The PDK used here is ASAP7 with modified .lib files: the timing, capacitance and power values were changed, while the .lef, .gds and wire RC files are unchanged. All results below are for the modified .lib, and differ from what the original PDK gives.

### config.mk
export PLATFORM = asap7
export DESIGN_NAME = dm_bridge_flat
export DESIGN_NICKNAME = d
export VERILOG_FILES = /design/src/rtl/dm_bridge_pkg.sv /design/src/rtl/dm_bridge_if.sv /design/src/rtl/dm_bridge_wait_timer.sv /design/src/rtl/dm_bridge.sv /design/src/flat_wrapper.sv
export SDC_FILE = /design/constraint.sdc
export NUM_CORES = 1
export LEC_CHECK = 0
export ABC_AREA = 1
export BC_NLDM_LIB_FILES = /design/modified/asap7sc7p5t_AO_RVT_FF_nldm_211120.lib /design/modified/asap7sc7p5t_INVBUF_RVT_FF_nldm_220122.lib /design/modified/asap7sc7p5t_OA_RVT_FF_nldm_211120.lib /design/modified/asap7sc7p5t_SIMPLE_RVT_FF_nldm_211120.lib /design/modified/asap7sc7p5t_SEQ_RVT_FF_nldm_220123.lib
export BUFFER_PORTS_ARGS = -buffer_cell BUFx4_ASAP7_75t_R
export CELL_PAD_IN_SITES_DETAIL_PLACEMENT = 1
export CELL_PAD_IN_SITES_GLOBAL_PLACEMENT = 2
export CORE_UTILIZATION = 33
export CORNER = BC
export CTS_CLUSTER_DIAMETER = 8
export DETAILED_ROUTE_END_ITERATION = 8
export PLACE_DENSITY_LB_ADDON = 0.25
export SYNTH_ARGS = -nofsm -noshare
export SYNTH_HDL_FRONTEND = slang
export SYNTH_SLANG_ARGS = --single-unit
### constraint.sdc
# times in ps, capacitances in fF
create_clock -name clock -period 280 [get_ports clock]
set_clock_uncertainty 20 [all_clocks]
set_input_delay 56 -clock clock [delete_from_list [all_inputs] [get_ports clock]]
set_output_delay 56 -clock clock [all_outputs]
set_load 5 [all_outputs]
### src/rtl/dm_bridge_pkg.sv
// dm_bridge_pkg: definitions shared by the data-side memory bridge.
//   state_t          - bridge FSM states (IDLE / ACCESS / DONE)
//   ALIGN_OK         - value the low two address bits must hold for a word access
//   DEFAULT_ERR_DATA - load data returned when an access is aborted
//   word_align()     - clears the byte-offset bits of an address
package dm_bridge_pkg;

  typedef enum logic [1:0] {
    ST_IDLE   = 2'd0,
    ST_ACCESS = 2'd1,
    ST_DONE   = 2'd2
  } state_t;

  localparam logic [1:0]  ALIGN_OK         = 2'b00;
  localparam logic [31:0] DEFAULT_ERR_DATA = 32'hDEAD_BEEF;

  function automatic logic [31:0] word_align(input logic [31:0] addr);
    return {addr[31:2], 2'b00};
  endfunction

endpackage

### src/rtl/dm_bridge_if.sv
// dm_bridge_if: CPU load/store path plus external memory handshake.
//   CPU side : cpu_address, cpu_wdata, cpu_mem_write, cpu_mem_read (to bridge)
//              cpu_rdata, stall, bus_error (from bridge)
//   Mem side : mem_req, mem_we, mem_addr, mem_wdata (from bridge)
//              mem_rdata, mem_ack (to bridge)
//
// Handshake: mem_req is a level that stays high, with mem_we/mem_addr/mem_wdata
// held stable, until the memory answers. mem_ack is a one-cycle pulse; the
// transfer completes on the rising edge where mem_req and mem_ack are both high,
// and mem_rdata is only meaningful on that edge. The bridge may withdraw
// mem_req without an ack (timeout or reset); an ack seen while mem_req is low
// belongs to no transfer and is ignored.
//
// Modports: slave = the bridge, master = the core + memory environment.
interface dm_bridge_if;

  logic [31:0] cpu_address;
  logic [31:0] cpu_wdata;
  logic        cpu_mem_write;
  logic        cpu_mem_read;
  logic [31:0] cpu_rdata;
  logic        stall;
  logic        bus_error;

  logic        mem_req;
  logic        mem_we;
  logic [31:0] mem_addr;
  logic [31:0] mem_wdata;
  logic [31:0] mem_rdata;
  logic        mem_ack;

  modport slave (
    input  cpu_address, cpu_wdata, cpu_mem_write, cpu_mem_read,
    input  mem_rdata, mem_ack,
    output cpu_rdata, stall, bus_error,
    output mem_req, mem_we, mem_addr, mem_wdata
  );

  modport master (
    output cpu_address, cpu_wdata, cpu_mem_write, cpu_mem_read,
    output mem_rdata, mem_ack,
    input  cpu_rdata, stall, bus_error,
    input  mem_req, mem_we, mem_addr, mem_wdata
  );

endinterface

### src/rtl/dm_bridge_wait_timer.sv
// wait_timer: counts cycles spent waiting for a memory ack.
//   i_clk, i_rst : clock, asynchronous active-high reset
//   i_clear      : reset the count to zero (wins over i_enable)
//   i_enable     : advance the count by one
//   o_expired    : count has reached TIMEOUT_CYCLES - 1
module wait_timer #(
  parameter int TIMEOUT_CYCLES = 16
) (
  input  logic i_clk,
  input  logic i_rst,
  input  logic i_clear,
  input  logic i_enable,
  output logic o_expired
);

  localparam int             W    = $clog2(TIMEOUT_CYCLES + 1);
  localparam logic [W-1:0]   LAST = W'(TIMEOUT_CYCLES - 1);

  logic [W-1:0] r_count;

  always_ff @(posedge i_clk or posedge i_rst) begin
    if (i_rst) begin
      r_count <= '0;
    end else if (i_clear) begin
      r_count <= '0;
    end else if (i_enable) begin
      r_count <= r_count + 1'b1;
    end
  end

  assign o_expired = (r_count == LAST);

endmodule

### src/rtl/dm_bridge.sv
// dm_bridge: turns each single-cycle CPU load/store into a req/ack transaction
// on a variable-latency memory, freezing the core with stall until the access
// completes, times out, or is rejected as misaligned.
//   clock, reset : clock, asynchronous active-high reset
//   bus          : dm_bridge_if.slave (CPU path and memory handshake)
//   o_dbg_state  : current FSM state, for observation only
module dm_bridge
  import dm_bridge_pkg::*;
#(
  parameter int          TIMEOUT_CYCLES = 16,
  parameter logic [31:0] ERR_DATA       = DEFAULT_ERR_DATA
) (
  input  logic         clock,
  input  logic         reset,
  dm_bridge_if.slave   bus,
  output state_t       o_dbg_state
);

  state_t      r_state;
  state_t      w_next_state;

  logic        r_we;
  logic [31:0] r_addr;
  logic [31:0] r_wdata;
  logic [31:0] r_rdata;
  logic        r_bus_error;

  logic        w_request;
  logic        w_aligned;
  logic        w_stall;
  logic        w_req;
  logic        w_latch;
  logic        w_timer_clear;
  logic        w_timer_enable;
  logic        w_timer_expired;
  logic        w_ack_done;
  logic        w_abort;
  logic        w_abort_is_load;

  assign w_request = bus.cpu_mem_read | bus.cpu_mem_write;
  assign w_aligned = (bus.cpu_address[1:0] == ALIGN_OK);

  wait_timer #(
    .TIMEOUT_CYCLES (TIMEOUT_CYCLES)
  ) u_wait_timer (
    .i_clk     (clock),
    .i_rst     (reset),
    .i_clear   (w_timer_clear),
    .i_enable  (w_timer_enable),
    .o_expired (w_timer_expired)
  );

  always_ff @(posedge clock or posedge reset) begin
    if (reset) begin
      r_state <= ST_IDLE;
    end else begin
      r_state <= w_next_state;
    end
  end

  always_comb begin
    w_next_state    = r_state;
    w_stall         = 1'b0;
    w_req           = 1'b0;
    w_latch         = 1'b0;
    w_timer_clear   = 1'b0;
    w_timer_enable  = 1'b0;
    w_ack_done      = 1'b0;
    w_abort         = 1'b0;
    w_abort_is_load = 1'b0;
    case (r_state)
      ST_IDLE: begin
        w_stall = w_request;
        if (w_request) begin
          if (w_aligned) begin
            w_latch       = 1'b1;
            w_timer_clear = 1'b1;
            w_next_state  = ST_ACCESS;
          end else begin
            w_abort         = 1'b1;
            // read+write together counts as a store
            w_abort_is_load = ~bus.cpu_mem_write;
            w_next_state    = ST_DONE;
          end
        end
      end
      ST_ACCESS: begin
        w_stall = 1'b1;
        w_req   = 1'b1;
        // ack is checked first so a reply on the last wait cycle is accepted
        if (bus.mem_ack) begin
          w_ack_done   = 1'b1;
          w_next_state = ST_DONE;
        end else if (w_timer_expired) begin
          w_abort         = 1'b1;
          w_abort_is_load = ~r_we;
          w_next_state    = ST_DONE;
        end else begin
          w_timer_enable = 1'b1;
        end
      end
      ST_DONE: begin
        // inputs still describe the instruction being committed; ignore them
        w_next_state = ST_IDLE;
      end
      default: begin
        w_next_state = ST_IDLE;
      end
    endcase
  end

  always_ff @(posedge clock or posedge reset) begin
    if (reset) begin
      r_we        <= 1'b0;
      r_addr      <= '0;
      r_wdata     <= '0;
      r_rdata     <= '0;
      r_bus_error <= 1'b0;
    end else begin
      if (w_latch) begin
        r_we    <= bus.cpu_mem_write;
        r_addr  <= word_align(bus.cpu_address);
        r_wdata <= bus.cpu_wdata;
      end
      if (w_ack_done && !r_we) begin
        r_rdata <= bus.mem_rdata;
      end
      if (w_abort) begin
        r_bus_error <= 1'b1;
        // stores have no load result, so cpu_rdata keeps the last load value
        if (w_abort_is_load) begin
          r_rdata <= ERR_DATA;
        end
      end
    end
  end

  // mem_req decodes straight from the state register so reset withdraws it
  // immediately rather than at the next edge.
  assign bus.mem_req   = w_req;
  assign bus.mem_we    = r_we;
  assign bus.mem_addr  = r_addr;
  assign bus.mem_wdata = r_wdata;
  assign bus.cpu_rdata = r_rdata;
  assign bus.stall     = w_stall;
  assign bus.bus_error = r_bus_error;
  assign o_dbg_state   = r_state;

endmodule

### src/flat_wrapper.sv
// flat-port wrapper written by rule: the top's interface ports become plain ports
module dm_bridge_flat import dm_bridge_pkg::*;
#(
  parameter int          TIMEOUT_CYCLES = 16,
  parameter logic [31:0] ERR_DATA       = DEFAULT_ERR_DATA
)
  (clock, reset, o_dbg_state, bus_cpu_address, bus_cpu_wdata, bus_cpu_mem_write, bus_cpu_mem_read, bus_mem_rdata, bus_mem_ack, bus_cpu_rdata, bus_stall, bus_bus_error, bus_mem_req, bus_mem_we, bus_mem_addr, bus_mem_wdata);
  dm_bridge_if bus_i ();
  input  logic clock;
  input  logic reset;
  output state_t o_dbg_state;
  input wire logic [$bits(bus_i.cpu_address)-1:0] bus_cpu_address;
  input wire logic [$bits(bus_i.cpu_wdata)-1:0] bus_cpu_wdata;
  input wire logic [$bits(bus_i.cpu_mem_write)-1:0] bus_cpu_mem_write;
  input wire logic [$bits(bus_i.cpu_mem_read)-1:0] bus_cpu_mem_read;
  input wire logic [$bits(bus_i.mem_rdata)-1:0] bus_mem_rdata;
  input wire logic [$bits(bus_i.mem_ack)-1:0] bus_mem_ack;
  output wire logic [$bits(bus_i.cpu_rdata)-1:0] bus_cpu_rdata;
  output wire logic [$bits(bus_i.stall)-1:0] bus_stall;
  output wire logic [$bits(bus_i.bus_error)-1:0] bus_bus_error;
  output wire logic [$bits(bus_i.mem_req)-1:0] bus_mem_req;
  output wire logic [$bits(bus_i.mem_we)-1:0] bus_mem_we;
  output wire logic [$bits(bus_i.mem_addr)-1:0] bus_mem_addr;
  output wire logic [$bits(bus_i.mem_wdata)-1:0] bus_mem_wdata;
  assign bus_i.cpu_address = bus_cpu_address;
  assign bus_i.cpu_wdata = bus_cpu_wdata;
  assign bus_i.cpu_mem_write = bus_cpu_mem_write;
  assign bus_i.cpu_mem_read = bus_cpu_mem_read;
  assign bus_i.mem_rdata = bus_mem_rdata;
  assign bus_i.mem_ack = bus_mem_ack;
  assign bus_cpu_rdata = bus_i.cpu_rdata;
  assign bus_stall = bus_i.stall;
  assign bus_bus_error = bus_i.bus_error;
  assign bus_mem_req = bus_i.mem_req;
  assign bus_mem_we = bus_i.mem_we;
  assign bus_mem_addr = bus_i.mem_addr;
  assign bus_mem_wdata = bus_i.mem_wdata;
  dm_bridge #(.TIMEOUT_CYCLES(TIMEOUT_CYCLES), .ERR_DATA(ERR_DATA)) u_core (.clock(clock), .reset(reset), .bus(bus_i), .o_dbg_state(o_dbg_state));
endmodule
### asap7_excerpts/config.mk
# From asap7/config.mk (excerpt)
# The design's config.mk overrides what is set with ?=.
export DONT_USE_CELLS          = *x1p*_ASAP7* *xp*_ASAP7*
export DONT_USE_CELLS          += SDF* ICG*
export PLACE_DENSITY ?= 0.60
export MIN_ROUTING_LAYER       ?= M2
export MIN_CLK_ROUTING_LAYER   ?= M4
export MAX_ROUTING_LAYER       ?= M7
### asap7_excerpts/tech.lef
# From asap7/lef/asap7_tech_1x_201209.lef (excerpt)
LAYER M1
  TYPE ROUTING ;
  DIRECTION VERTICAL ;
  PITCH 0.036 ;
  WIDTH 0.018 ;
END M1
LAYER M2
  TYPE ROUTING ;
  DIRECTION HORIZONTAL ;
  WIDTH 0.018 ;
  PITCH 0.045 0.036 ;
END M2
LAYER M3
  TYPE ROUTING ;
  DIRECTION VERTICAL ;
  PITCH 0.036 ;
  WIDTH 0.018 ;
END M3
LAYER M4
  TYPE ROUTING ;
  DIRECTION HORIZONTAL ;
  PITCH 0.048 ;
  WIDTH 0.024 ;
END M4
LAYER M5
  TYPE ROUTING ;
  DIRECTION VERTICAL ;
  PITCH 0.048 ;
  WIDTH 0.024 ;
END M5
LAYER M6
  TYPE ROUTING ;
  DIRECTION HORIZONTAL ;
  PITCH 0.064 ;
  WIDTH 0.032 ;
END M6
LAYER M7
  TYPE ROUTING ;
  DIRECTION VERTICAL ;
  PITCH 0.064 ;
  WIDTH 0.032 ;
  TYPE ROUTING ;
  DIRECTION VERTICAL ;
END M7
# From asap7/lef/asap7sc7p5t_28_R_1x_220121a.lef (excerpt)
SITE asap7sc7p5t
  CLASS CORE ;
  SIZE 0.054 BY 0.270 ;
END asap7sc7p5t
### asap7_excerpts/setRC.tcl
# From asap7/setRC.tcl (excerpt)
# kohm/um and fF/um, for estimates until the routed wires are extracted.
set_layer_rc -layer M2 -resistance 4.62311E-02 -capacitance 1.84542E-01
set_layer_rc -layer M3 -resistance 3.63251E-02 -capacitance 1.53955E-01
set_layer_rc -layer M4 -resistance 2.03083E-02 -capacitance 1.89434E-01
set_layer_rc -layer M5 -resistance 1.93005E-02 -capacitance 1.71593E-01
set_layer_rc -layer M6 -resistance 1.18619E-02 -capacitance 1.76146E-01
set_layer_rc -layer M7 -resistance 1.25311E-02 -capacitance 1.47030E-01
set_wire_rc -signal -resistance 3.23151E-02 -capacitance 1.73323E-01
set_wire_rc -clock -resistance 5.13971E-02 -capacitance 1.44549E-01
### asap7_excerpts/modified/cells.lib
/* modified .lib (not the original values) */
/* An excerpt, not the whole library; the values are the modified ones that the flow read. It holds,
   for a selection of cell families, the type with the most instances after synthesis of run 1. It
   also covers part of the worst setup path after synthesis of run 1. Delay tables are given for
   some arcs of that path, cut to the rows and columns near its slews and loads. Further tables are
   examples, with their first few index points only. All files have the units and conditions of the
   first. Everything else is left out. */
/* /design/modified/asap7sc7p5t_AO_RVT_FF_nldm_211120.lib (modified) */
library (asap7sc7p5t_AO_RVT_FF_nldm_211120) {
  delay_model : table_lookup;
  capacitive_load_unit (1,ff);
  leakage_power_unit : "1pW";
  time_unit : "1ps";
  voltage_unit : "1V";
  nom_voltage : 0.77;
  lu_table_template (delay_template_7x7_x1) {
    variable_1 : input_net_transition;
    variable_2 : total_output_net_capacitance;
  }
  cell (AO21x1_ASAP7_75t_R) {
    area : 0.08748;
    leakage_power () {
      value : 34.4463;
    }
    pin (Y) {
      direction : output;
      function : "(A1 * A2) + (B)";
      timing () {
        related_pin : "A1";
        timing_sense : positive_unate;
        timing_type : combinational;
        cell_fall (delay_template_7x7_x1) {
          index_1 ("5, 10, 20");
          index_2 ("2.88, 5.76");
          values ( \
            "22.8532, 30.6771", \
            "24.5438, 32.3734", \
            "27.8223, 35.6581" \
          );
        }
      }
    }
    pin (A1) {
      direction : input;
      capacitance : 0.682009;
      rise_capacitance : 0.682009;
      fall_capacitance : 0.672757;
    }
    pin (A2) {
      direction : input;
      capacitance : 0.69759;
      rise_capacitance : 0.69759;
      fall_capacitance : 0.697401;
    }
    pin (B) {
      direction : input;
      capacitance : 0.697909;
      rise_capacitance : 0.6895;
      fall_capacitance : 0.697909;
    }
  }
}
/* /design/modified/asap7sc7p5t_INVBUF_RVT_FF_nldm_220122.lib (modified) */
library (asap7sc7p5t_INVBUF_RVT_FF_nldm_211120) {
  lu_table_template (delay_template_7x7_x1) {
    variable_1 : input_net_transition;
    variable_2 : total_output_net_capacitance;
  }
  cell (BUFx3_ASAP7_75t_R) {
    area : 0.08748;
    leakage_power () {
      value : 58.7093;
    }
    pin (Y) {
      direction : output;
      function : "A";
      timing () {
        related_pin : "A";
        timing_sense : positive_unate;
        timing_type : combinational;
        cell_rise (delay_template_7x7_x1) {
          index_1 ("5, 10, 20");
          index_2 ("1.44, 2.88, 5.76");
          values ( \
            "9.51126, 10.882, 13.2582", \
            "10.7648, 12.1176, 14.4848", \
            "12.9769, 14.3459, 16.7234" \
          );
        }
      }
    }
    pin (A) {
      direction : input;
      capacitance : 0.700448;
      rise_capacitance : 0.7003;
      fall_capacitance : 0.700448;
    }
  }
  cell (INVx1_ASAP7_75t_R) {
    area : 0.04374;
    leakage_power () {
      value : 13.0465;
    }
    pin (Y) {
      direction : output;
      function : "!A";
      timing () {
        related_pin : "A";
        timing_sense : negative_unate;
        timing_type : combinational;
        cell_fall (delay_template_7x7_x1) {
          index_1 ("20, 40");
          index_2 ("0.72, 1.44, 2.88");
          values ( \
            "6.3996, 8.73777, 12.3487", \
            "8.04188, 11.1944, 16.0771" \
          );
        }
      }
    }
    pin (A) {
      direction : input;
      capacitance : 0.635856;
      rise_capacitance : 0.635821;
      fall_capacitance : 0.635856;
    }
  }
}
/* /design/modified/asap7sc7p5t_OA_RVT_FF_nldm_211120.lib (modified) */
library (asap7sc7p5t_OA_RVT_FF_nldm_211120) {
  lu_table_template (delay_template_7x7_x1) {
    variable_1 : input_net_transition;
    variable_2 : total_output_net_capacitance;
  }
  power_lut_template (power_template_7x7_x1) {
    variable_1 : input_transition_time;
    variable_2 : total_output_net_capacitance;
  }
  cell (OA21x2_ASAP7_75t_R) {
    area : 0.10206;
    leakage_power () {
      value : 68.6679;
    }
    pin (Y) {
      direction : output;
      function : "(A1 * B) + (A2 * B)";
      timing () {
        related_pin : "A1";
        timing_sense : positive_unate;
        timing_type : combinational;
        cell_rise (delay_template_7x7_x1) {
          index_1 ("5, 10, 20");
          index_2 ("1.44, 2.88, 5.76");
          values ( \
            "11.9929, 13.9333, 17.2571", \
            "13.1135, 15.0544, 18.3756", \
            "15.262, 17.1829, 20.4974" \
          );
        }
      }
      internal_power () {
        related_pin : "B";
        when : "(!A1 * A2)";
        rise_power (power_template_7x7_x1) {
          index_1 ("5, 10");
          index_2 ("1.44, 2.88");
          values ( \
            "0.137082, 0.143426", \
            "0.133357, 0.13928" \
          );
        }
      }
    }
    pin (A1) {
      direction : input;
      capacitance : 0.51942;
      rise_capacitance : 0.512501;
      fall_capacitance : 0.51942;
    }
    pin (A2) {
      direction : input;
      capacitance : 0.544732;
      rise_capacitance : 0.544732;
      fall_capacitance : 0.544674;
    }
    pin (B) {
      direction : input;
      capacitance : 0.53451;
      rise_capacitance : 0.53451;
      fall_capacitance : 0.528572;
    }
  }
}
/* /design/modified/asap7sc7p5t_SIMPLE_RVT_FF_nldm_211120.lib (modified) */
library (asap7sc7p5t_SIMPLE_RVT_FF_nldm_250407) {
  lu_table_template (delay_template_7x7) {
    variable_1 : input_net_transition;
    variable_2 : total_output_net_capacitance;
  }
  power_lut_template (power_template_7x7) {
    variable_1 : input_transition_time;
    variable_2 : total_output_net_capacitance;
  }
  cell (NAND2x1_ASAP7_75t_R) {
    area : 0.08748;
    cell_leakage_power : 40.1625;
    leakage_power () {
      value : 40.1625;
    }
    pin (Y) {
      direction : output;
      function : "(!A) + (!B)";
      timing () {
        related_pin : "A";
        timing_sense : negative_unate;
        timing_type : combinational;
        cell_rise (delay_template_7x7) {
          index_1 ("5, 10");
          index_2 ("0.72, 1.44");
          values ( \
            "7.057, 8.87905", \
            "8.54852, 10.3815" \
          );
        }
      }
      internal_power () {
        related_pin : "B";
        rise_power (power_template_7x7) {
          index_1 ("5, 10");
          index_2 ("0.72, 1.44, 2.88");
          values ( \
            "0.165755, 0.181224, 0.195377", \
            "0.151178, 0.164599, 0.180209" \
          );
        }
      }
    }
    pin (A) {
      direction : input;
      capacitance : 1.0574;
      rise_capacitance : 1.0574;
      fall_capacitance : 1.0244;
    }
    pin (B) {
      direction : input;
      capacitance : 1.05894;
      rise_capacitance : 1.05736;
      fall_capacitance : 1.05894;
    }
  }
  cell (NOR2x1_ASAP7_75t_R) {
    area : 0.08748;
    cell_leakage_power : 27.5237;
    leakage_power () {
      value : 27.5237;
    }
    pin (Y) {
      direction : output;
      function : "(!A * !B)";
      timing () {
        related_pin : "A";
        timing_sense : negative_unate;
        timing_type : combinational;
        cell_rise (delay_template_7x7) {
          index_1 ("5, 10");
          index_2 ("2.88, 5.76");
          values ( \
            "14.6409, 23.2865", \
            "16.1768, 24.8501" \
          );
        }
      }
    }
    pin (A) {
      direction : input;
      capacitance : 1.03497;
      rise_capacitance : 1.00011;
      fall_capacitance : 1.03497;
    }
    pin (B) {
      direction : input;
      capacitance : 1.04898;
      rise_capacitance : 1.04898;
      fall_capacitance : 1.04712;
    }
  }
  cell (OR2x2_ASAP7_75t_R) {
    area : 0.08748;
    cell_leakage_power : 51.2635;
    leakage_power () {
      value : 51.2635;
    }
    pin (Y) {
      direction : output;
      function : "(A) + (B)";
      timing () {
        related_pin : "A";
        timing_sense : positive_unate;
        timing_type : combinational;
        cell_rise (delay_template_7x7) {
          index_1 ("5, 10");
          index_2 ("1.44, 2.88, 5.76");
          values ( \
            "13.8552, 16.1398, 20.1674", \
            "15.3691, 17.6478, 21.6828" \
          );
        }
      }
    }
    pin (A) {
      direction : input;
      capacitance : 0.447813;
      rise_capacitance : 0.437979;
      fall_capacitance : 0.447813;
    }
    pin (B) {
      direction : input;
      capacitance : 0.446193;
      rise_capacitance : 0.446193;
      fall_capacitance : 0.445747;
    }
  }
  cell (TIEHIx1_ASAP7_75t_R) {
    area : 0.04374;
    cell_leakage_power : 0.33729;
    leakage_power () {
      value : 0.33729;
    }
    pin (H) {
      direction : output;
      function : "1";
    }
  }
  cell (XOR2x2_ASAP7_75t_R) {
    area : 0.16038;
    cell_leakage_power : 85.1688;
    leakage_power () {
      value : 85.1688;
    }
    pin (Y) {
      direction : output;
      function : "(A * !B) + (!A * B)";
      timing () {
        related_pin : "A";
        timing_sense : non_unate;
        timing_type : combinational;
        cell_rise (delay_template_7x7) {
          index_1 ("5, 10");
          index_2 ("1.44, 2.88");
          values ( \
            "16.899, 18.7903", \
            "17.9725, 19.8668" \
          );
        }
      }
    }
    pin (A) {
      direction : input;
      capacitance : 0.866369;
      rise_capacitance : 0.799286;
      fall_capacitance : 0.866369;
    }
    pin (B) {
      direction : input;
      capacitance : 0.941114;
      rise_capacitance : 0.941114;
      fall_capacitance : 0.935424;
    }
  }
}
/* /design/modified/asap7sc7p5t_SEQ_RVT_FF_nldm_220123.lib (modified) */
library (asap7sc7p5t_SEQ_RVT_FF_nldm_220123) {
  lu_table_template (delay_template_7x7) {
    variable_1 : input_net_transition;
    variable_2 : total_output_net_capacitance;
  }
  power_lut_template (passive_power_template_7x1) {
    variable_1 : input_transition_time;
  }
  cell (DFFASRHQNx1_ASAP7_75t_R) {
    area : 0.37908;
    leakage_power () {
      value : 122.029;
    }
    pin (QN) {
      direction : output;
      function : "IQN";
      timing () {
        related_pin : "CLK";
        timing_sense : non_unate;
        timing_type : rising_edge;
        cell_rise (delay_template_7x7) {
          index_1 ("5, 10");
          index_2 ("0.72, 1.44");
          values ( \
            "27.3385, 29.9521", \
            "28.4597, 31.0807" \
          );
        }
      }
    }
    pin (CLK) {
      direction : input;
      capacitance : 0.488057;
      rise_capacitance : 0.488057;
      fall_capacitance : 0.487869;
      internal_power () {
        when : "(!D * !RESETN * !SETN * !QN)";
        rise_power (passive_power_template_7x1) {
          index_1 ("5, 10");
          values ( \
            "0.25422, 0.250542" \
          );
        }
      }
    }
    pin (D) {
      direction : input;
      capacitance : 0.604726;
      rise_capacitance : 0.604726;
      fall_capacitance : 0.601896;
    }
    pin (RESETN) {
      direction : input;
      capacitance : 0.778822;
      rise_capacitance : 0.778822;
      fall_capacitance : 0.776294;
    }
    pin (SETN) {
      direction : input;
      capacitance : 1.12953;
      rise_capacitance : 1.12725;
      fall_capacitance : 1.12953;
    }
    ff (IQN,IQNN) {
      clear : "!SETN";
      clocked_on : "CLK";
      next_state : "!D";
      preset : "!RESETN";
    }
  }
}
Results with the modified .lib:
**Word-level counts from Yosys, hierarchy flattened**

Index checks and enable logic that the tools add are counted.

- Register bits after elaboration: 103
- Bits in latches: 0
- RAM bits: 0
- Memory bits (read-only): 0
- Input port bits: 101
- Output and inout bits: 102
- Memories: 0

- Add/subtract/negate cells: 1
- Multipliers: 0
- Div/mod/pow operators: 0
- Magnitude comparators: 0
- Eq/ne operators: 4
- Shift operators: 0
- Mux-type cells: 30
- Bitwise operators: 3
- Reductions and logical operators: 6

Operators by type and width:

| cell | number |
|---|---|
| $mux W32 | 3 |
| $mux W1 | 17 |
| $mux W5 | 2 |
| $mux W2 | 4 |
| $pmux W1 S2 | 3 |
| $add A5 B1 Y5 const B | 1 |
| $eq A5 B4 Y1 const B | 1 |
| $logic_not A2 Y1 | 2 |
| $pmux W2 S2 | 1 |
| $ne A3 B3 Y1 const B | 1 |
| $eq A2 B1 Y1 const B | 1 |
| $ne A2 B1 Y1 const B | 1 |
| $not A1 Y1 | 2 |
| $reduce_and A2 Y1 | 1 |
| $reduce_bool A2 Y1 | 1 |
| $logic_and A1 B1 Y1 | 1 |
| $logic_not A1 Y1 | 1 |
| $or A1 B1 Y1 | 1 |

**Longest topological paths before layout**

Gate-level depths: netlist of run 1.

- Depth after elaboration: 6
- Depth in mapped cells: 9
- Gate-level depth less buffers: 7

**Hierarchy**

A second synthesis of run 1 with hierarchy kept.

- Cell total of the unflattened synthesis: 526
- Area, all modules: 76.180 um^2

By module, submodules not included:

| module | times used | cells each | area each (um^2) |
|---|---|---|---|
| dm_bridge | 1 | 492 | 71.515 |
| wait_timer | 1 | 34 | 4.666 |

**Least setup slack after synthesis of run 1**

No wires, ideal clock.

- Path kind: input-to-output
- Start: input bus_cpu_mem_write
- End: output bus_stall
- Arrival time: 113.0 ps
- Data required time: 204.0 ps
- Slack: 91.0 ps
- Stages: 3
- Path buffers: 0
- Cells stage by stage: NOR2x1 > INVx1 > AO21x1

- Cells in the longest elaborated chain, start to end: 2

RTL lines:

| element | RTL line | text |
|---|---|---|
| start: declaration | flat_wrapper.sv:14 | `input wire logic [$bits(bus_i.cpu_mem_write)-1:0] bus_cpu_mem_write;` |
| $or A1 B1 Y1 | dm_bridge.sv:40 | `assign w_request = bus.cpu_mem_read \| bus.cpu_mem_write;` |
| $pmux W1 S2 | dm_bridge.sv:71 | `case (r_state)` |
| end: declaration | flat_wrapper.sv:19 | `output wire logic [$bits(bus_i.stall)-1:0] bus_stall;` |

Every way passes these cells.

**Final worst setup path of run 1**

- Start: register u_core.r_state[1], in the netlist u_core.o_dbg_state[1]
- End: output bus_stall

- Cells in the longest elaborated chain, start to end: 2
- Elaborated cells on any way between the ends: 3
- Those cells by class: eq/ne: 1; mux: 1; reduce/logical: 1

RTL lines:

| element | RTL line | text |
|---|---|---|
| start: declaration | dm_bridge.sv:19 | `state_t r_state;` |
| start signal: assignment | dm_bridge.sv:57 | `r_state <= w_next_state;` |
| $eq A2 B1 Y1 or $logic_not A2 Y1 (tied branches) | dm_bridge.sv:71 |  |
| $pmux W1 S2 (*) | dm_bridge.sv:71 |  |

Every way passes the cells marked *; elsewhere a longest branch is shown, timed or not.

**The excerpt's cells in the synthesized netlist of run 1**

Instances and area:

| cell type | number | area of all instances (um^2) |
|---|---|---|
| INVx1 | 122 | 5.336 |
| NAND2x1 | 106 | 9.273 |
| DFFASRHQNx1 | 103 | 39.045 |
| OA21x2 | 62 | 6.328 |
| NOR2x1 | 14 | 1.225 |
| BUFx3 | 11 | 0.962 |
| XOR2x2 | 2 | 0.321 |
| AO21x1 | 2 | 0.175 |
| OR2x2 | 2 | 0.175 |
| TIEHIx1 | 1 | 0.044 |
| other types (15) | 90 | 11.999 |
| total | 515 | 74.883 |

**Cell delays on the worst setup path before layout of run 1**

No wires, ideal clock.

- Path kind: input-to-output
- Input arrival: 56.0 ps

Arcs:

| cell type | pins | edge in and out | slew at the input (ps) | fanout | load (fF) | cell delay (ps) | arrival at the output (ps) |
|---|---|---|---|---|---|---|---|
| NOR2x1 | A to Y | fall to rise | 0.0 | 3 | 3.63 | 15.3 | 71.3 |
| INVx1 | A to Y | rise to fall | 28.0 | 2 | 1.70 | 10.5 | 81.8 |
| AO21x1 | A1 to Y | fall to fall | 12.8 | 1 | 5.00 | 31.2 | 113.0 |

- Arrival time: 113.0 ps
- Data required time: 204.0 ps
- Slack: 91.0 ps

Results with the modified .lib:
==> flow_summary_export.csv, run 1 <==
group,metric,value,unit
clock_network,cts_root_buf,"BUFx4",
cells_and_area,fillers,1497,
worst_setup_path,r2r_setup_slack,67,ps
detailed_routing,viasPerCell,5.53,
synth,netlist.area_leader.share,52.1,%
synth,synth_warnings,1,
pwr,p_switching,1280,uW
grt,grt_pass1_vias,5388,
synth,seq_area_frac_synth,52.1,%
die,die-area,291,um2
synth,synthTopCellsByArea,"DFFASRHQNx1 52%, NAND2x1 12%, OA21x2 8.5%",
die,ios,203,
synth,synth_common_cells,"122 x INVx1, 106 x NAND2x1, 103 x DFFASRHQNx1",
cells_and_area,drive_above_1_share,39.6,%
synth,synth_cell_types,25,
sta,rsz0062_at_grt,"no",
place,hpwl,1350,um
synth,syn_inst,515,
sta,hold_violations,0,
synth,synth_area_per_cell,0.145,um2
clock_network,cts.hold.buffers_added,0,
detailed_routing,vias,5142,
detailed_routing,ant_nets,0,
synth,syn_area,74.9,um2
die,die_w,17.1,um
clock_network,cts_tree,"done",
pwr,p_sw_share,47.4,%
worst_setup_path,critPathKind,"register to output pin",
grt,overflow,0,
clock_network,ctsResizeCount,0,
detailed_routing,post-route-drc-count,0,
sta,slew_violations,0,
grt,grt_first_pass_wirelength,2640,um
detailed_routing,finalWirelength,1650,um
synth,synth_top_flop_cell,"DFFASRHQNx1",
worst_setup_path,required,204,ps
die,coreArea,223,um2
clock_network,postCtsSetupBuffers,0,
sta,hold-worst-slack,6.39,ps
worst_setup_path,reg2reg_depth,7,
cells_and_area,instances_no_fill,930,
worst_hold_path,min_to,"u_core.u_wait_timer.r_count[3]",
worst_hold_path,hold_path_class,"register to register",
job,maxCapViolations,0,
worst_setup_path,worstPathMaxFanout,4,
worst_setup_path,critPathMaxStageDelay,44,ps
pwr,leakage,0.0305,uW
worst_setup_path,r2r_end,"u_core.bus.cpu_rdata[1]",
clock_network,cts_max_level,3,
sta,fmax,4.42,GHz
worst_setup_path,cp.arrival,150,ps
pwr,finalPower,2700,uW
die,row_count,55,
clock_network,cts-buffers-inserted,9,
pwr,ir_worst_vdd,0.00571,V
pwr,power.internal,1420,uW
cells_and_area,fin_util,46.1,%
sta,post-route-period-util,80.8,%
pwr,p_comb_share,55.6,%
synth,async_reset_ff_share,100,%
grt,grt_max_degree,47,
worst_setup_path,worstReg2RegStart,"u_core.o_dbg_state[0]",
worst_setup_path,cp_cell_sequence,"NAND2x2, INVx1, AO21x1, BUFx4",
clock_network,clk_latency,40,ps
place,placed_cells,914,
die,start_util,33.6,%
sta,finalSetupViolCount,0,
pwr,power.density,26200,mW/mm2
clock_network,cts.clk_slew.worst_paths,19,ps
sta,fin_setup_tns,0,ps
synth,ys_seq_elements,103,
worst_setup_path,cp-end-kind,"output pin",
die,die_y,17.1,um
detailed_routing,drtPass1Iterations,3,
cells_and_area,synthToLayoutAreaGrowth,37.3,%
sta,slew_headroom,70.0,%
sta,period_needed,226,ps
outcome,outcome,"completed",
place,io_buffers,200,
detailed_routing,drtIter0Drc,121,
pwr,p_clk_share,11.2,%
sta,worst_slew_pin_slew,96.0,ps
synth,yosysMostFrequentCell,"INVx1",
worst_hold_path,hold_depth,1,
detailed_routing,wl_per_cell,1.77,um
cells_and_area,diodes,0,
clock_network,clk_path_buf_depth,2,
worst_setup_path,crit_path_start_kind,"register",
synth,yosysTopAreaCell,"DFFASRHQNx1",
worst_hold_path,hold_start,"u_core.u_wait_timer.r_count[3]",
place,gp_congestion,0.543,
clock_network,clock-sinks,103,
cells_and_area,fin_nets,916,
grt,grt_util_all_layers,7.16,%
worst_setup_path,slowest_stage,"DFFASRHQNx1",
pwr,p_seq_share,33.2,%
-- worst max-delay path, delay by kind of cell (launching register included) --
family,cells,cell delay [ps]
flops,1,44
buf+inv,2,27
simple gates,1,19
compound gates,1,18
-- kinds of logic after synthesis --
group                     count (synthesis)  synth area share [%]
AOI/OAI and AO/OA                       104                  15.1
xor gates and xnor gates                  3                 0.643
buffers and inverters                   152                  12.0
DFF                                     103                  52.1
other                                     2                 0.117
and+or+nand+nor                         151                  20.0
-- layer usage --
layer | vias to the layer above | track usage [%] | wire [um]
M1 | 2001 | - | -
M2 | 2755 | 14.5 | 577
M3 | 264 | 14.3 | 802
M4 | 122 | 2.97 | 152
M5 | 0 | 3.50 | 115
M6 | 0 | 0 | 0
M7 | - | 0 | 0
-- layout by cell type, fill, tap and decap left out --
master	instances
AO21x1	2
AOI211x1	1
BUFx12	1
BUFx3	9
BUFx4	209
BUFx6f	2
BUFx8	2
DFFASRHQNx1	103
INVx1	121
INVx2	3
INVx4	2
INVx5	1
INVx6	3
INVx8	1
NAND2x1	106
NAND2x2	23
NAND3x1	4
NOR2x1	14
NOR2x2	2
OA21x2	62
OAI21x1	36
OAI22x1	3
OR2x2	2
TIEHIx1	103
TIELOx1	2
XNOR2x2	1
XOR2x2	2
-- power by group through the flow --
| stage | Clock (uW) | Combinational (uW) | Sequential (uW) |
|---|---|---|---|
| 6_report | 303 | 1500 | 895 |
| 5_1_grt | 325 | 1570 | 913 |
| 4_1_cts | 312 | 1520 | 898 |
| 3_5_place_dp | 0 | 1520 | 909 |
| 3_3_place_gp | 0 | 1500 | 905 |
| 2_1_floorplan | 0 | 1070 | 889 |
-- flip-flops by register name, summed over array words and instances, names as in the netlist --
register,flops
u_core.bus.cpu_rdata,32
u_core.bus.mem_we,1
u_core.bus.bus_error,1
u_core.bus.mem_wdata,32
u_core.bus.mem_addr,30
u_core.o_dbg_state,2
u_core.u_wait_timer.r_count,5
-- worst max-delay path by stage --
| stage | start | endpoint | slack, ps | depth (start not counted) |
|---|---|---|---|---|
| after global placement | bus_cpu_address[0] | u_core.bus.mem_wdata[12] | 59 | 7 |
| final | u_core.o_dbg_state[1] | bus_stall | 54 | 4 |
| after global routing | u_core.o_dbg_state[1] | bus_stall | 47 | 4 |
| after detailed placement | bus_cpu_address[0] | u_core.bus.mem_wdata[11] | 56 | 7 |
| after CTS | u_core.o_dbg_state[1] | bus_stall | 51 | 4 |
| after floorplan | reset | u_core.bus.bus_error | 41 | 1 |
-- metrics by stage --
stage	worst slack, ps	area (um2)
floorplan	41.4	79.4
global placement	58.8	101
global route	46.7	103
detailed placement	56.2	101
CTS	51.4	103
finish	53.7	103
-- final cells by class --
| cell class | instances | area (um2) | share of cell area, % |
|---|---|---|---|
| inverter | 127 | 5.80 | 5.64 |
| timing repair buffer | 211 | 21.5 | 20.9 |
| clock inverter | 4 | 0.437 | 0.425 |
| tap | 110 | 3.21 | 3.12 |
| clock buffer | 12 | 1.50 | 1.46 |
| tie | 105 | 4.59 | 4.47 |
| sequential | 103 | 39.0 | 38.0 |
| multi-input combinational | 258 | 26.8 | 26.0 |
Power figures use the tool's default switching activity.
==> inputs of run 2 (changes only) <==
clock period = 230 ps   (was 280 ps; I/O delays follow)
Results with the modified .lib:
==> run 2 against run 1 <==
Effect of this change: routed wire length up 6.5%; combinational power is 24% higher; via count up 6.4%; sequential power grew 22%; sequential share of layout area shrank 2.3 points; total power grew 23%.
==> flow_summary_export.csv, run 2 (synthesis gave the netlist of run 1 again) <==
group,metric,value,unit
outcome,outcome,"completed",
cells_and_area,drive_above_1_share,45.3,%
grt,grt_util_all_layers,7.61,%
worst_setup_path,reg2reg_depth,7,
worst_setup_path,r2r_end,"u_core.bus.mem_addr[19]",
worst_setup_path,cp.arrival,151,ps
detailed_routing,vias,5472,
place,io_buffers,200,
clock_network,cts.clk_slew.worst_paths,19,ps
worst_setup_path,critPathLaunch,"u_core.o_dbg_state[1]",
die,row_count,55,
worst_setup_path,worstPathMaxFanout,4,
sta,hold_violations,0,
detailed_routing,wl_per_cell,1.73,um
sta,finalSetupViolCount,0,
die,die-area,291,um2
pwr,leakage,0.0324,uW
grt,grt_first_pass_wirelength,2830,um
worst_setup_path,required,164,ps
sta,slew_headroom,78.8,%
die,ios,203,
cells_and_area,final_cell_mix,"209 x BUFx4, 121 x INVx1, 106 x NAND2x1",
place,hpwl,1360,um
clock_network,cts_max_level,3,
pwr,power.density,30300,mW/mm2
detailed_routing,post-route-drc-count,0,
sta,fin_setup_tns,0,ps
detailed_routing,finalWirelength,1760,um
sta,worst_slew_pin_slew,67.9,ps
cells_and_area,fillers,1550,
detailed_routing,viasPerCell,5.39,
cells_and_area,seqCellArea,39.0,um2
clock_network,clk_latency,41,ps
sta,slew_violations,0,
cells_and_area,mostFrequentLayoutCell,"BUFx4",
worst_setup_path,worstReg2RegStart,"u_core.o_dbg_state[1]",
die,start_util,33.6,%
pwr,ir_worst_vdd,0.00638,V
clock_network,cts-buffers-inserted,9,
worst_setup_path,crit_path_end,"bus_stall",
worst_setup_path,cp-end-kind,"output pin",
clock_network,clk_path_buf_depth,2,
cells_and_area,synthToLayoutAreaGrowth,46.0,%
place,gp_congestion,0.547,
detailed_routing,wl_m4,147,um
pwr,finalPower,3320,uW
die,coreArea,223,um2
worst_setup_path,critPathKind,"register to output pin",
worst_hold_path,hold_path_class,"input port to register",
cells_and_area,diodes,0,
detailed_routing,drtIter0Drc,70,
grt,grt_pass1_vias,5876,
detailed_routing,drtPass1Iterations,3,
sta,period_needed,217,ps
job,maxCapViolations,0,
cells_and_area,fin_util,49.1,%
detailed_routing,wl_m3,887,um
worst_setup_path,r2r_setup_slack,34,ps
cells_and_area,multi_input_area,26.8,um2
die,die_y,17.1,um
clock_network,ctsResizeCount,0,
die,die_w,17.1,um
clock_network,cts_root_buf,"BUFx4",
detailed_routing,ant_nets,0,
worst_setup_path,crit_path_start_kind,"register",
clock_network,clock-sinks,103,
clock_network,cts_tree,"done",
cells_and_area,fin_nets,1001,
sta,rsz0062_at_grt,"no",
sta,post-route-period-util,94.2,%
sta,fmax,4.62,GHz
grt,overflow,0,
detailed_routing,m2_length,599,um
grt,grt_max_degree,43,
[run 2: metal layers]
layer | track usage (%) | vias up | part of all wire, %
M3 | 16.0 | 281 | 51
M7 | 0 | - | 0
M5 | 3.62 | 0 | 6.9
M6 | 0 | 0 | 0
M2 | 14.9 | 2899 | 34
M1 | - | 2171 | -
M4 | 2.78 | 121 | 8.4
[run 2: through the flow]
| stage | hold WS (ps) | instance area [um2] | std cells | worst slack [ps] |
|---|---|---|---|---|
| after floorplan | 5.61 | 79.4 | 618 | 1.36 |
| after global placement | 6.33 | 101 | 914 | 25.9 |
| after detailed placement | 6.79 | 101 | 914 | 24.8 |
| after CTS | 0.184 | 109 | 1013 | 11.4 |
| after global routing | 0.324 | 109 | 1015 | 6.90 |
| final | 2.59 | 109 | 1015 | 13.4 |
[run 2: critical path, cell delays in order (launching register included)]
cell and delay, ps:
DFFASRHQNx1 44, NAND2x2 19, INVx1 9, AO21x1 18, BUFx4 18
[run 2: worst min-delay path by stage]
stage | from | to | slack (ps) | cells after the start
3_5_place_dp | u_core.u_wait_timer.r_count[3] | u_core.u_wait_timer.r_count[3] | 7 | 1
5_1_grt | bus_mem_rdata[18] | u_core.bus.cpu_rdata[18] | 0.3 | 3
6_report | bus_mem_rdata[18] | u_core.bus.cpu_rdata[18] | 3 | 3
2_1_floorplan | u_core.u_wait_timer.r_count[3] | u_core.u_wait_timer.r_count[3] | 6 | 1
4_1_cts | bus_mem_rdata[18] | u_core.bus.cpu_rdata[18] | 0.2 | 3
3_3_place_gp | u_core.u_wait_timer.r_count[3] | u_core.u_wait_timer.r_count[3] | 6 | 1
[run 2: repair_timing]
item | 4_1_cts | 5_1_grt
hold endpoints to repair | 83 | 2
setup buffers | 0 | 0
hold buffers | 83 | 2
[run 2: area by class of cell]
type	count	share of cell area, %
Sequential cell	103	35.7
Clock inverter	5	0.600
Clock buffer	11	1.27
Multi-Input combinational cell	258	24.5
Tap cell	110	2.93
Tie cell	105	4.20
Timing Repair Buffer	296	25.5
Inverter	127	5.31
[run 2: power by group]
group	switching, uW	leakage, uW	internal [uW]	total [uW]
Combinational	1110	0.0237	749	1860
Clock	235	0.000649	130	365
Sequential	228	0.00804	862	1090
==> inputs of run 3 (changes only) <==
RECOVER_POWER = 100   (was default)
Results with the modified .lib:
==> run 3 against run 2 <==
Effect of this change: critical path depth is 3 higher; highest routed layer unchanged; hold slack barely moved; fmax rose by 1.2%; total power fell by 0.21%; design area shrank 0.37%; largest power group unchanged; largest cell class unchanged; final cell count stayed put.
==> flow_summary_export.csv, run 3 (synthesis gave the netlist of run 1 again) <==
group,metric,value,unit
pwr,p_comb_share,56.0,%
worst_hold_path,min_to,"u_core.bus.cpu_rdata[18]",
die,coreArea,223,um2
sta,rsz0062_at_grt,"no",
worst_setup_path,cp-end-kind,"register",
sta,slew_headroom,51.7,%
detailed_routing,drtIter0Drc,70,
detailed_routing,post-route-drc-count,0,
worst_setup_path,slowest_stage,"DFFASRHQNx1",
pwr,p_sw_share,47.5,%
detailed_routing,wl_m4,147,um
place,placed_cells,914,
clock_network,cts.clk_slew.worst_paths,19,ps
detailed_routing,m2_length,599,um
detailed_routing,wl_m3,886,um
worst_setup_path,worstPathMaxFanout,24,
worst_hold_path,hold_depth,3,
worst_setup_path,worstReg2RegStart,"u_core.o_dbg_state[1]",
cells_and_area,drive_above_1_share,44.9,%
sta,fmax,4.67,GHz
pwr,power.internal,1740,uW
worst_hold_path,hold_start,"bus_mem_rdata[18]",
pwr,p_clk_share,11.0,%
sta,setup_slack,15.8,ps
worst_setup_path,cp_num_buf_inv,3,
worst_setup_path,r2r_end,"u_core.bus.mem_addr[19]",
cells_and_area,fin_nets,1001,
detailed_routing,vias,5473,
worst_setup_path,critPathMaxStageDelay,42,ps
cells_and_area,instances_no_fill,1015,
cells_and_area,mostFrequentLayoutCell,"BUFx4",
detailed_routing,ant_nets,0,
sta,post-route-period-util,93.1,%
pwr,power.density,30400,mW/mm2
clock_network,clk_latency,41,ps
clock_network,cts_root_buf,"BUFx4",
worst_setup_path,path_delay_family,"buffers and inverters",
cells_and_area,diodes,0,
die,die_w,17.1,um
worst_setup_path,reg2reg_depth,7,
sta,finalSetupViolCount,0,
detailed_routing,viasPerCell,5.39,
grt,grt_max_degree,43,
clock_network,clk_path_buf_depth,2,
clock_network,clock-sinks,103,
detailed_routing,drtPass1Iterations,3,
grt,grt_first_pass_wirelength,2830,um
worst_setup_path,critPathKind,"register to register",
place,gp_congestion,0.547,
cells_and_area,finish.instance_area,109,um2
detailed_routing,finalWirelength,1760,um
grt,overflow,0,
worst_setup_path,crit_path_start_kind,"register",
sta,hold_violations,0,
detailed_routing,wl_per_cell,1.73,um
worst_setup_path,cp_cell_sequence,"NAND2x1, INVx1, NAND2x2, NOR2x1, INVx4, BUFx6f, OA21x2",
grt,grt_pass1_vias,5876,
worst_setup_path,required,241,ps
sta,hold-worst-slack,2.59,ps
cells_and_area,fillers,1553,
die,start_util,33.6,%
worst_setup_path,r2r_setup_slack,16,ps
pwr,p_seq_share,32.9,%
worst_hold_path,hold_path_class,"input port to register",
place,dpl-instance-area,101,um2
clock_network,cts-buffers-inserted,9,
place,io_buffers,200,
clock_network,cts_tree,"done",
cells_and_area,synthToLayoutAreaGrowth,45.5,%
sta,worst_slew_pin_slew,154,ps
place,place_ws,24.8,ps
job,maxCapViolations,0,
die,row_count,55,
sta,slew_violations,0,
pwr,leakage,0.0321,uW
die,ios,203,
clock_network,postCtsSetupBuffers,0,
pwr,p_switching,1570,uW
sta,fin_setup_tns,0,ps
pwr,ir_worst_vdd,0.00638,V
die,die_y,17.1,um
clock_network,cts_max_level,3,
die,die-area,291,um2
worst_setup_path,critPathLaunch,"u_core.o_dbg_state[1]",
grt,grt_util_all_layers,7.61,%
worst_setup_path,cp.arrival,226,ps
cells_and_area,final_cell_mix,"209 x BUFx4, 123 x INVx1, 107 x NAND2x1",
sta,period_needed,214,ps
place,hpwl,1360,um
outcome,outcome,"completed",
## run 3: cell count changes in the layout (fill, tap and decap cells not counted)
| cell | change |
|---|---|
| NOR2x2 | -1 |
| NAND2x1 | +1 |
| NAND2x2 | -1 |
| BUFx2 | +4 |
| INVx8 | -1 |
| INVx1 | +2 |
| BUFx6f | -2 |
| INVx2 | -1 |
| NOR2x1 | +1 |
| BUFx3 | -2 |
## run 3: timing repair
item                       4_1_cts  5_1_grt
gates resized for setup          0        0
hold buffers                    83        2
setup endpoints to repair        0        0
hold endpoints to repair        83        2
## run 3: routing by layer
metal  share of wire [%]  GRT usage, %  up-vias
M6                     0             0        0
M7                     0             0        -
M4                   8.4          2.78      121
M5                   6.9          3.62        0
M2                    34          14.9     2900
M3                    50          16.0      281
M1                     -             -     2171
## run 3: per-stage QoR
step | total power [uW] | utilization (%)
after floorplan | 2380 | -
after global placement | 2940 | 45.4
after detailed placement | 2960 | 45.4
after CTS | 3350 | 49.0
after global routing | 3450 | 48.9
final | 3310 | 48.9
## run 3: final cells by class
cell class | instances | area (um2) | area share [%]
Clock buffer | 11 | 1.39 | 1.27
Clock inverter | 5 | 0.656 | 0.602
Inverter | 127 | 5.69 | 5.22
Multi-Input combinational cell | 258 | 26.6 | 24.4
Sequential cell | 103 | 39.0 | 35.8
Tap cell | 110 | 3.21 | 2.94
Tie cell | 105 | 4.59 | 4.22
Timing Repair Buffer | 296 | 27.7 | 25.5
## run 3: power groups by stage
stage	logic [uW]	clock network, uW	registers (uW)
CTS	1880	374	1090
finish	1850	365	1090
global route	1940	392	1110
floorplan	1300	0	1080
global placement	1830	0	1100
detailed placement	1850	0	1110
## run 3: worst max path at each step
stage | endpoint | cells past startpoint
6_report | u_core.bus.mem_addr[19] | 7
5_1_grt | u_core.bus.mem_addr[15] | 7
4_1_cts | bus_stall | 4
3_5_place_dp | u_core.bus.mem_wdata[7] | 8
3_3_place_gp | u_core.bus.mem_addr[24] | 7
2_1_floorplan | u_core.bus.bus_error | 1
## run 3: worst register-to-register path, stage by stage, from the launching register on
cell         delay (ps)
DFFASRHQNx1          42
NAND2x1              20
INVx1                14
NAND2x2               9
NOR2x1               27
INVx4                23
BUFx6f               27
OA21x2               25
